## config.mk

```make
export PLATFORM = asap7
export DESIGN_NAME = neuron_buffer_swap_controller
export DESIGN_NICKNAME = d
export VERILOG_FILES = /design/src/rtl/neuron_buffer_swap_controller.sv
export SDC_FILE = /design/constraint.sdc
export NUM_CORES = 1
export LEC_CHECK = 0
export BUFFER_PORTS_ARGS = -buffer_cell BUFx4_ASAP7_75t_R
export CAP_MARGIN = 20
export CORE_UTILIZATION = 45
export CORNER = TC
export CTS_CLUSTER_DIAMETER = 20
export DETAILED_ROUTE_END_ITERATION = 12
export GPL_ROUTABILITY_DRIVEN = 0
export MAX_ROUTING_LAYER = M5
export PLACE_DENSITY = 0.68
export SLEW_MARGIN = 25
export SYNTH_ARGS = -nofsm -noshare
export SYNTH_HDL_FRONTEND = slang
export SYNTH_SLANG_ARGS = --single-unit
```

## constraint.sdc

```tcl
# times in ps, capacitances in fF
create_clock -name clk -period 270 [get_ports clk]
set_input_delay 54 -clock clk [delete_from_list [all_inputs] [get_ports clk]]
set_output_delay 54 -clock clk [all_outputs]
set_load 0.5 [all_outputs]
```

## src/rtl/neuron_buffer_swap_controller.sv

```systemverilog
// Ping-pong neuron buffer controller: streams one layer out of the read buffer, writes it back
// LAT non-stalled cycles later into the other buffer, then swaps buffer roles.
module neuron_buffer_swap_controller #(
  parameter int A   = 7,
  parameter int LAT = 3
) (
  input  logic         clk,
  input  logic         reset,
  input  logic         start,
  input  logic [A-1:0] lastAddress,
  input  logic         poolIn,
  input  logic         stall,
  input  logic [A-1:0] ioAddress,
  input  logic         ioWrite,
  output logic         readBufferSelect,
  output logic         doPooling,
  output logic [A-1:0] readBuffAddress,
  output logic [A-1:0] writeBuffAddress,
  output logic         nRWrite,
  output logic         nWWrite,
  output logic         busy,
  output logic         done
);

  typedef enum logic [1:0] {IDLE, READ, DRAIN, SWAP} state_t;

  state_t         state;
  logic [A-1:0]   rd_cnt;
  logic [A-1:0]   last_addr;
  logic [LAT-1:0] pipe_vld;
  logic [A-1:0]   pipe_addr [LAT];
  logic           upper_vld;
  logic           drain_done;

  // The pipeline is empty after this edge when only the last stage may hold data and it retires now.
  always_comb begin
    upper_vld = 1'b0;
    for (int i = 0; i < LAT - 1; i++) upper_vld = upper_vld | pipe_vld[i];
    drain_done = !upper_vld && (!pipe_vld[LAT-1] || !stall);
  end

  always_ff @(posedge clk) begin
    if (reset) begin
      state            <= IDLE;
      readBufferSelect <= 1'b0;
      doPooling        <= 1'b0;
      pipe_vld         <= '0;
      rd_cnt           <= '0;
      last_addr        <= '0;
    end else begin
      if (!stall) begin
        for (int i = LAT - 1; i > 0; i--) pipe_vld[i] <= pipe_vld[i-1];
        pipe_vld[0] <= (state == READ);
      end
      case (state)
        IDLE: if (start) begin
          state     <= READ;
          rd_cnt    <= '0;
          last_addr <= lastAddress;
          doPooling <= poolIn;
        end
        READ: if (!stall) begin
          if (rd_cnt == last_addr) state <= DRAIN;
          else rd_cnt <= rd_cnt + A'(1);
        end
        DRAIN: if (drain_done) state <= SWAP;
        SWAP: begin
          state            <= IDLE;
          readBufferSelect <= ~readBufferSelect;
        end
        default: state <= IDLE;
      endcase
    end
  end

  // Address stages carry no reset; only the valid bits qualify them.
  always_ff @(posedge clk) begin
    if (!stall) begin
      for (int i = LAT - 1; i > 0; i--) pipe_addr[i] <= pipe_addr[i-1];
      pipe_addr[0] <= rd_cnt;
    end
  end

  assign readBuffAddress  = (state == IDLE) ? ioAddress : rd_cnt;
  assign nRWrite          = (state == IDLE) && ioWrite;
  assign writeBuffAddress = pipe_addr[LAT-1];
  assign nWWrite          = pipe_vld[LAT-1] && !stall;
  assign busy             = (state != IDLE);
  assign done             = (state == SWAP);

endmodule

```

# Word-level counts from Yosys, hierarchy flattened
# Memory sizes are Yosys's and may differ from the RTL's.
# Index checks and enable logic that the tools add are counted.
word_totals:
  output_inout_bits: 20
  mem_count: 1
  word_cells: 43
  input_bits: 20
  ramBits: 21
  ff_bits: 21
op_classes:
  addsub: 1
  mux: 11
  n_bitwise: 2
  reduce_logical: 13
  eq_ne: 9
mem_list:
  columns: ["name", "words", "width", "read_ports", "rd_ports_with_merged_regs", "wr", "line_no", "text"]
  rows:
  - ["pipe_addr", 3, 7, 3, 0, 3, "31", "logic [A-1:0] pipe_addr [LAT];"]
ops:
  columns: ["operator", "count"]
  rows:
  - ["7-bit 2-to-1 mux", 4]
  - ["7-bit one-hot mux with 2 select lines", 1]
  - ["2-bit 2-to-1 mux", 4]
  - ["2-bit inequality test (second input constant)", 4]
  - ["2-bit one-hot mux with 4 select lines", 1]
  - ["4-bit AND reduction", 2]
  - ["7-bit by 1-bit adder with 7-bit output (second input constant)", 1]
  - ["7-bit == test", 1]
  - ["2-bit == test (second input constant)", 2]
  - ["2-bit nonzero test", 2]
  - ["1-bit logical AND", 3]
  - ["1-bit logical NOT", 3]
  - ["2-bit by 1-bit == test with 1-bit output (second input constant)", 1]
  - ["2-bit logical NOT", 1]
  - ["2-bit by 1-bit inequality test with 1-bit output (second input constant)", 1]
  - ["2-bit AND reduction", 1]
  - ["1-bit logical OR", 1]
  - ["1-bit 2-to-1 mux", 1]
  - ["1-bit NOT", 1]
  - ["1-bit OR", 1]

# Logic depth before layout (Yosys ltp)
# Gate-level depths: netlist of the first run.
depth:
  depth_word: 5
  mapped_depth: 7
  ltp_nobuf: 5

# Worst setup path before layout of the first run
# No wires, ideal clock.
synth_timing:
  path_type: "register -> register"
  startpoint: "reg state[0]"
  endpoint: "reg last_addr[4]"
  arrival_time_ps: 229.0
  slack_ps: 20.9
  path_buffers: 2
  period_less_slack_ps: 249.1
  required_time_ps: 249.9
  path_stages_with_launch: 7
  setup_ps: 20.1
  cell_sequence: "DFFHQNx1 BUFx3 AND2x2 NAND2x1 BUFx2 NAND2x1 OA211x2"
synth_between:
  elab_chain_cells: 2
synth_lines:
  columns: ["item", "line_no", "text"]
  rows:
  - ["start: declaration", "27", "state_t state;"]
  - ["start signal: assignment", "44", "state <= IDLE;"]
  - ["start signal: assignment", "57", "state <= READ;"]
  - ["start signal: assignment", "63", "if (rd_cnt == last_addr) state <= DRAIN;"]
  - ["2-bit logical NOT", "55", "case (state)"]
  - ["2-bit AND reduction (no line)", null, null]
  - ["end signal: assignment", "59", "last_addr <= lastAddress;"]
  - ["end: declaration", "29", "logic [A-1:0] last_addr;"]
# No other way between the ends.
# A chain may end at the register's enable or synchronous reset.

# Worst setup path after layout of the first run
layout_timing:
  startpoint: "reg state[0]"
  endpoint: "out readBuffAddress[1]"
layout_between:
  elab_chain_cells: 2
layout_lines:
  columns: ["item", "line_no", "text"]
  rows:
  - ["2-bit logical NOT", "84", "assign readBuffAddress = (state == IDLE) ? ioAddress : rd_cnt;"]
  - ["7-bit 2-to-1 mux", "84", null]
  - ["end: declaration", "17", "output logic [A-1:0] readBuffAddress,"]
# No other way between the ends.

==> out/metrics.yaml, run 1 <==
cts.clk_slew.worst_paths_ps: 41
timing.final.ws_setup_ps: -8.72
syn_inst: 232
io_pins: 40
synth-seq-cells: 42
cts_hold_buf: 0
totalWireLength_um: 477
tightestPinTransition_ps: 72.4
hold_start: "reset"
crit_top_cell: "BUFx6f"
netlist.area_leader.share_pct: 41.6
nets: 295
grt.total_usage_pct: 8.08
area_growth_pct: 24.1
start_util_pct: 46.7
cts_num_sinks: 42
arrival_ps: 225
pre_cts_slack_ps: 20.7
critPathSlowestCell: "DFFHQNx2"
finalSetupViolCount: 7
power_mw: 0.499
cts_tree: "done"
vias: 1918
cts_buffers: 5
power.density_mw_per_mm2: 13700
grt_pass1_wl_um: 811
place_area_um2: 34.5
rr_startpoint: "state[0]"
rsz0062_at_grt: "true"
viasPerCell: 5.74
final_cells: 334
io_buffers: 39
cp-start-kind: "register"
cp.required_ps: 216
htreeDepth: 2
die-width_um: 10.1
grt_max_degree: 26
synth-seq-area-share_pct: 41.6
ys_warn_count: 2
hold_viol_final: 0
synthesis.nets: 252
fin_setup_tns_ps: -34.7
placedCellCount: 320
fin_crit_sh_pct: 103
critPathBufInv: 3
holdWs_ps: 19.5
drive_above_1_share_pct: 43.5
syn_avg_cell_area_um2: 0.127
status: "complete, but fails checks"
slew_viol_final: 0
critPathLaunch: "state[0]"
worst_clock_skew_ps: 5.01
wl_per_cell_um: 1.43
multi_input_area_um2: 14.4
holdCritPathClass: "primary input to register"
fin_util_pct: 57.9
synth_area_um2: 29.4
num-fill-cells: 333
p_leak_nw: 32.5
firstDrtPassIters: 4
initialDrtViolationCount: 48
min_period_ps: 279
cp-end-kind: "output port"
slew_headroom_pct: 77.4
dpl.hpwl_um: 349
synth.distinct_cells: 26
cts-root-buf: "BUFx2"
grt_overflow: 0
drv_cap: 0
slowest_delay_ps: 72
critical-path-top-delay-family: "flip-flops"
cp_cell_sequence: "BUFx6f, BUFx6f, AND3x1, AO21x1, BUFx4f"
violations: "negative setup slack"
drc_errors: 0
yosys-top-cells-area: "DFFHQNx1, NAND2x1, OA21x2, BUFx2, INVx1"
finish.instance_area_um2: 36.5
chipHeight_um: 10.1
n_antenna_cell: 0
crit_type: "register to output port"
core_um2: 63.0
grt_pass1_vias: 1914
clock_latency_ps: 55
cts_buffer_depth: 2
max_freq_ghz: 3.59
regArea_um2: 12.3
yosysTopAreaCell: "DFFHQNx1"
antenna_left: 0
path_max_fanout: 5
vdd_ir_drop_max_v: 0.00449
rows: 29
die_area_um2: 102
[registers in the layout (all words and copies together) (netlist names)]
register          cells
readBufferSelect      1
pipe_vld              3
rd_cnt                7
last_addr             7
doPooling             1
state                 2
pipe_addr            21
[path summary, 6_finish.rpt]
path                        end  slack, ps  cells after the start
max reg2reg           rd_cnt[4]         -2                      8
max          readBuffAddress[1]         -9                      5
min reg2reg    pipe_addr[0][13]         48                      1
min                 pipe_vld[2]         19                      2
[kinds of logic (layout without fill, tap and decap cells)]
group	Yosys count	in the layout	synth area share, %
simple gates	74	74	22.3
flops	42	42	41.6
buf+inv	49	93	9.81
compound gates	59	59	21.9
xor+xnor	8	8	4.41
[cell usage after synthesis, drive strengths merged]
cell and instances:
AND2 10, AND3 8, AND4 1, AND5 1, AO21 12, AO22 2
AO32 4, AOI21 6, AOI211 1, BUF 22, DFFHQN 42, INV 27
NAND2 31, NOR2 13, OA21 20, OA211 10, OA31 1, OAI21 3
OR2 4, OR3 3, OR4 3, XNOR2 3, XOR2 5
[report_power, final]
group / switching [mW] / internal (mW) / total, mW
registers: 0.0121 / 0.207 / 0.220
logic: 0.0658 / 0.0919 / 0.158
clock network: 0.0614 / 0.0607 / 0.122
total: 0.139 / 0.360 / 0.499
[cells in the final DEF, fill, tap and decap left out]
cell	Yosys	final
AND2x2	10	8
AND2x4	0	2
AND3x1	8	8
AND4x1	1	1
AND5x1	1	1
AO21x1	12	12
AO22x1	2	2
AO32x1	4	4
AOI211x1	1	1
AOI21x1	6	6
BUFx2	19	6
BUFx24	0	1
BUFx3	2	14
BUFx4	0	32
BUFx4f	0	8
BUFx6f	1	4
DFFHQNx1	42	41
DFFHQNx2	0	1
INVx1	27	26
INVx2	0	1
INVx3	0	1
NAND2x1	31	31
NOR2x1	13	13
OA211x2	10	10
OA21x2	20	20
OA31x2	1	1
OAI21x1	3	3
OR2x2	4	4
OR3x1	3	3
OR4x1	3	3
XNOR2x2	3	3
XOR2x1	1	1
XOR2x2	4	4
[routing by layer]
layer	vias to the layer above	track usage (%)	routed length, µm
M1	833	-	-
M2	993	13.6	207
M3	65	12.1	219
M4	27	2.15	28
M5	0	2.45	21
M6	0	-	0
M7	-	-	0
[layout make-up]
class | count | share of cell area [%]
Clock inverter | 1 | 0.200
Multi-Input combinational cell | 141 | 39.5
Inverter | 27 | 3.27
Clock buffer | 7 | 2.40
Tap cell | 58 | 4.63
Sequential cell | 42 | 33.6
Timing Repair Buffer | 58 | 16.5
[what timing repair did]
item                       CTS  global route
gates resized for setup     16             4
setup endpoints to repair    9            13
setup buffers                5             1
pin swaps                    1             4
(Power assumes the default switching activity.)
==> run 2, diff against run 1 <==
- CORE_ASPECT_RATIO: not set -> 0.8
==> out/metrics.yaml, run 2 (synthesis results as in run 1) <==
arrival_ps: 228  # +3 ps
cp_cell_sequence: "BUFx3, BUFx6f, AND3x1, AO21x1, BUFx4f"
start_util_pct: 46.8  # +0.054 points
tightestPinTransition_ps: 76.6  # +4.20 ps
grt_pass1_vias: 1978  # +3.3%
clkPwrFrac_pct: 26.9  # +2.5 points
holdWs_ps: 21.4  # +1.94 ps
vias: 1955  # +1.9%
sequentialPowerShare_pct: 42.3  # -1.7 points
max_freq_ghz: 3.55  # -1.0%
wl_per_cell_um: 1.50  # +5.1%
dpl.hpwl_um: 360  # +3.2%
slew_headroom_pct: 76.1  # -1.3 points
top_register: "pipe_addr"
cts_hold_buf: 0  # unchanged
violations: "negative setup slack"
core_um2: 62.9  # -0.12%
largest_reg_flops: 21  # unchanged
fin_util_pct: 57.8  # -0.14 points
status: "complete, but fails checks"
cts_buffers: 5  # unchanged
slowest_delay_ps: 68  # -5 ps
p_leak_nw: 32.3  # -0.81%
holdCritPathClass: "primary input to register"
drive_above_1_share_pct: 43.6  # +0.16 points
critPathSlowestCell: "DFFHQNx1"
slew_viol_final: 0  # unchanged
cts_num_sinks: 42  # unchanged
cts-root-buf: "BUFx2"
grt_max_degree: 27  # +3.8%
cp.required_ps: 216  # about the same
fin_crit_sh_pct: 104  # +1.1 points
final_common_cell: "DFFHQNx1"
critical-path-top-delay-family: "flip-flops"
cts.clk_slew.worst_paths_ps: 42  # about the same
final_cells: 327  # -2.1%
pwr-share-comb_pct: 30.8  # -0.8 points
timing.final.ws_setup_ps: -11.7  # -2.96 ps
placedCellCount: 314  # -1.9%
io_pins: 40  # unchanged
finalSetupViolCount: 8  # +1
io_buffers: 39  # unchanged
power_mw: 0.518  # +3.8%
drv_cap: 0  # unchanged
clock_latency_ps: 56  # about the same
rsz0062_at_grt: "true"
area_growth_pct: 23.6
reg_top3: "pipe_addr (21), last_addr (7), rd_cnt (7)"
n_antenna_cell: 0  # unchanged
die-width_um: 11.0  # +9.5%
place_area_um2: 34.4  # -0.51%
grt_overflow: 0  # unchanged
chipHeight_um: 9.23  # -8.5%
cp-end-kind: "output port"
firstDrtPassIters: 3  # -1
viasPerCell: 5.98  # +4.1%
worst_clock_skew_ps: 5.06  # +0.0555 ps
nets: 294  # -0.34%
grt_pass1_wl_um: 862  # +6.3%
crit_type: "register to output port"
cp-start-kind: "register"
min_period_ps: 282  # +2.96 ps
initialDrtViolationCount: 45  # -6.3%
finish.instance_area_um2: 36.4  # -0.36%
grt.total_usage_pct: 8.31  # +0.23 points
p_sw_mw: 0.145  # +4.4%
final_cell_mix: "DFFHQNx1, NAND2x1, BUFx4, INVx1, OA21x2"
drc_errors: 0  # unchanged
path_max_fanout: 6  # +1
swShare_pct: 28.1  # +0.17 points
critPathBufInv: 3  # unchanged
htreeDepth: 2  # unchanged
die_area_um2: 102  # +0.21%
hold_viol_final: 0  # unchanged
vdd_ir_drop_max_v: 0.00367  # -18%
power.density_mw_per_mm2: 14200  # +4.1%
totalWireLength_um: 491  # +2.9%
rows: 26  # -10%
antenna_left: 0  # unchanged
cts_buffer_depth: 2  # unchanged
cts_tree: "done"
p_int_mw: 0.373  # +3.5%
## run 2: final timing paths
path | start | to | slack (ps) | cells after the start
worst max-delay path | state[0] | readBuffAddress[4] | -12 | 5
worst min-delay path | reset | pipe_vld[2] | 21 | 2
worst max register to register | state[0] | rd_cnt[0] | -4 | 8
worst min register to register | pipe_addr[0][6] | pipe_addr[0][13] | 49 | 1
## run 2: cell type report
class	count	area (µm²)
clock buffers	7	1.01
clock inverters	1	0.102
fillers	337	26.6
inverters	27	1.20
multi-input cells	141	14.5
flip-flops and latches	42	12.2
well taps	52	1.52
repair buffers	57	5.85
## run 2: per-stage QoR
step	setup TNS, ps	setup WS (ps)
after floorplan	0	20.9
after global placement	0	19.4
after detailed placement	0	21.0
after CTS	-78.6	-12.5
after global routing	-166	-21.2
final	-75.8	-11.7
## run 2: layer usage
metal  GRT usage, %  wire length, µm  vias up  share of wire, %
M1                -                -      831                 -
M2             15.0              221     1017                45
M3             11.7              218       77                44
M4             2.41               28       30               5.7
M5             2.25               24        0               4.9
M6                -                0        0                 0
M7                -                0        -                 0
## run 2: what timing repair did
| action | 4_1_cts | 5_1_grt |
|---|---|---|
| resized for setup | 11 | 5 |
| setup endpoints to repair | 8 | 16 |
| pin swaps | 1 | 2 |
| setup buffers | 4 | 1 |
## run 2: power groups by stage
stage               Combinational (mW)  Sequential [mW]  Clock, mW
detailed placement               0.144            0.228          0
CTS                              0.158            0.219      0.141
floorplan                        0.109            0.227          0
global route                     0.168            0.220      0.147
finish                           0.159            0.219      0.140
global placement                 0.144            0.228          0
## run 2: worst reg2reg max path, delay by kind of cell, from the launching register on
kind                   cells  stage delay [ps]
buffers and inverters      3               67
AO/OA/AOI/OAI              3               91
flip-flops                 1               68
AND/OR/NAND/NOR            2               42
==> run 3, diff against run 2 <==
==> constraint.sdc (replaced) <==
# times in ps, capacitances in fF
create_clock -name clk -period 270 [get_ports clk]
set_input_delay 13.5 -clock clk [delete_from_list [all_inputs] [get_ports clk]]
set_output_delay 13.5 -clock clk [all_outputs]
set_load 0.5 [all_outputs]
==> out/metrics.yaml, run 3 (synthesis results as in run 1) <==
final_common_cell: "DFFHQNx1"
top_register: "pipe_addr"
reg_top3: "pipe_addr (21), last_addr (7), rd_cnt (7)"
holdCritPathClass: "primary input to register"
clock_latency_ps: 54  # -2 ps
vdd_ir_drop_max_v: 0.00280  # -24%
fin_setup_tns_ps: 0  # +75.8 ps
whs_path_depth: 4  # +2
viasPerCell: 6.13  # +2.5%
antenna_left: 0  # unchanged
cts-root-buf: "BUFx2"
cts_tree: "done"
io_buffers: 39  # unchanged
reg2reg_depth: 5  # -3
cts_buffers: 5  # unchanged
drive_above_1_share_pct: 44.3  # +0.69 points
tightestPinTransition_ps: 82.8  # +6.17 ps
rsz0062_at_grt: "false"
nets: 301  # +2.4%
final_cell_mix: "DFFHQNx1, BUFx4, NAND2x1, INVx1, OA21x2"
arrival_ps: 242  # +14 ps
max_freq_ghz: 3.92  # +10%
cp-start-kind: "register"
hold_end: "state[1]"
wl_per_cell_um: 1.46  # -2.9%
start_util_pct: 46.8  # unchanged
fin_util_pct: 57.1  # -0.70 points
grt_max_degree: 30  # +11%
htreeDepth: 2  # unchanged
cp-end-kind: "output port"
p_leak_nw: 31.3  # -3.2%
drc_errors: 0  # unchanged
slew_viol_final: 0  # unchanged
crit_type: "register to output port"
cts_buffer_depth: 2  # unchanged
grt_pass1_vias: 1908  # -3.5%
rows: 26  # unchanged
cts_num_sinks: 42  # unchanged
cts.clk_slew.worst_paths_ps: 38  # -4 ps
num-fill-cells: 338  # +0.30%
largest_reg_flops: 21  # unchanged
hold_start: "stall"
vias: 2046  # +4.7%
n_antenna_cell: 0  # unchanged
worst_clock_skew_ps: 4.56  # -0.503 ps
drv_cap: 0  # unchanged
fin_crit_sh_pct: 94.5  # -9.8 points
totalWireLength_um: 487  # -0.81%
grt_pass1_wl_um: 835  # -3.1%
min_period_ps: 255  # -26.5 ps
initialDrtViolationCount: 41  # -8.9%
regArea_um2: 12.3  # +0.12%
firstDrtPassIters: 2  # -1
path_max_fanout: 7  # +1
reg2reg_to: "rd_cnt[1]"
cp.required_ps: 257  # +41 ps
power.density_mw_per_mm2: 12700  # -11%
die_area_um2: 102  # unchanged
grt.total_usage_pct: 8.02  # -0.29 points
grt_overflow: 0  # unchanged
io_pins: 40  # unchanged
core_um2: 62.9  # unchanged
rrSetupSlack_ps: 17  # +21 ps
chipHeight_um: 9.23  # unchanged
multi_input_area_um2: 14.3  # -0.81%
status: "finished clean"
rr_startpoint: "last_addr[3]"
hold_viol_final: 0  # unchanged
dpl.hpwl_um: 364  # +1.1%
finalSetupViolCount: 0  # -8
area_growth_pct: 22.2
die-width_um: 11.0  # unchanged
slew_headroom_pct: 74.1  # -1.9 points
==> run 3: layout make-up <==
cell class                      count  area share [%]
Timing Repair Buffer               64            16.7
Clock buffer                        6            1.34
Sequential cell                    42            34.1
Clock inverter                      2           0.406
Tap cell                           52            4.22
Multi-Input combinational cell    141            39.9
Inverter                           27            3.29
==> run 3: how the worst max path moves through the flow <==
stage,startpoint,end,slack (ps),depth (start not counted)
2_1_floorplan,state[0],last_addr[4],21,6
3_3_place_gp,last_addr[3],rd_cnt[1],25,5
3_5_place_dp,last_addr[3],rd_cnt[1],23,5
4_1_cts,state[1],readBuffAddress[0],2,4
5_1_grt,state[0],readBuffAddress[0],6,5
6_report,state[0],readBuffAddress[0],15,5
==> run 3: where the power goes <==
| part | switching (mW) | leakage [nW] | internal (mW) |
|---|---|---|---|
| logic | 0.0636 | 21.1 | 0.0846 |
| registers | 0.0120 | 9.54 | 0.208 |
| clock network | 0.0609 | 0.631 | 0.0288 |
==> run 3: what timing repair did <==
item / 4_1_cts / 5_1_grt
setup buffers: 1 / 0
hold buffers: 11 / 0
gates resized for setup: 1 / 1
endpoints found under the setup margin: 4 / 4
endpoints found under the hold margin: 15 / 0
pin swaps: 0 / 0
gates cloned: 0 / 0
==> run 3: worst max-delay path: stages, from the launching register on <==
cell and delay, ps:
DFFHQNx2 69, BUFx3 29, BUFx3 24, AND3x1 17, AO21x1 22, BUFx4 25
==> run 3: per-layer routing <==
metal / wire [µm] / GRT usage, %
M2: 219 / 15.1
M4: 32 / 2.21
M6: 0 / -
M5: 21 / 2.33
M7: 0 / -
M3: 213 / 10.7
==> run 3: through the flow <==
| step | power [mW] | cells | hold WS (ps) | setup WS [ps] | area, µm² |
|---|---|---|---|---|---|
| detailed placement | 0.371 | 314 | 45.8 | 23.4 | 34.4 |
| floorplan | 0.336 | 232 | 32.9 | 20.9 | 29.4 |
| global placement | 0.370 | 314 | 45.6 | 25.4 | 34.4 |
| global route | 0.474 | 334 | 0.893 | 5.83 | 35.9 |
| CTS | 0.460 | 334 | 0.624 | 2.20 | 35.9 |
| finish | 0.457 | 334 | 2.55 | 14.8 | 35.9 |
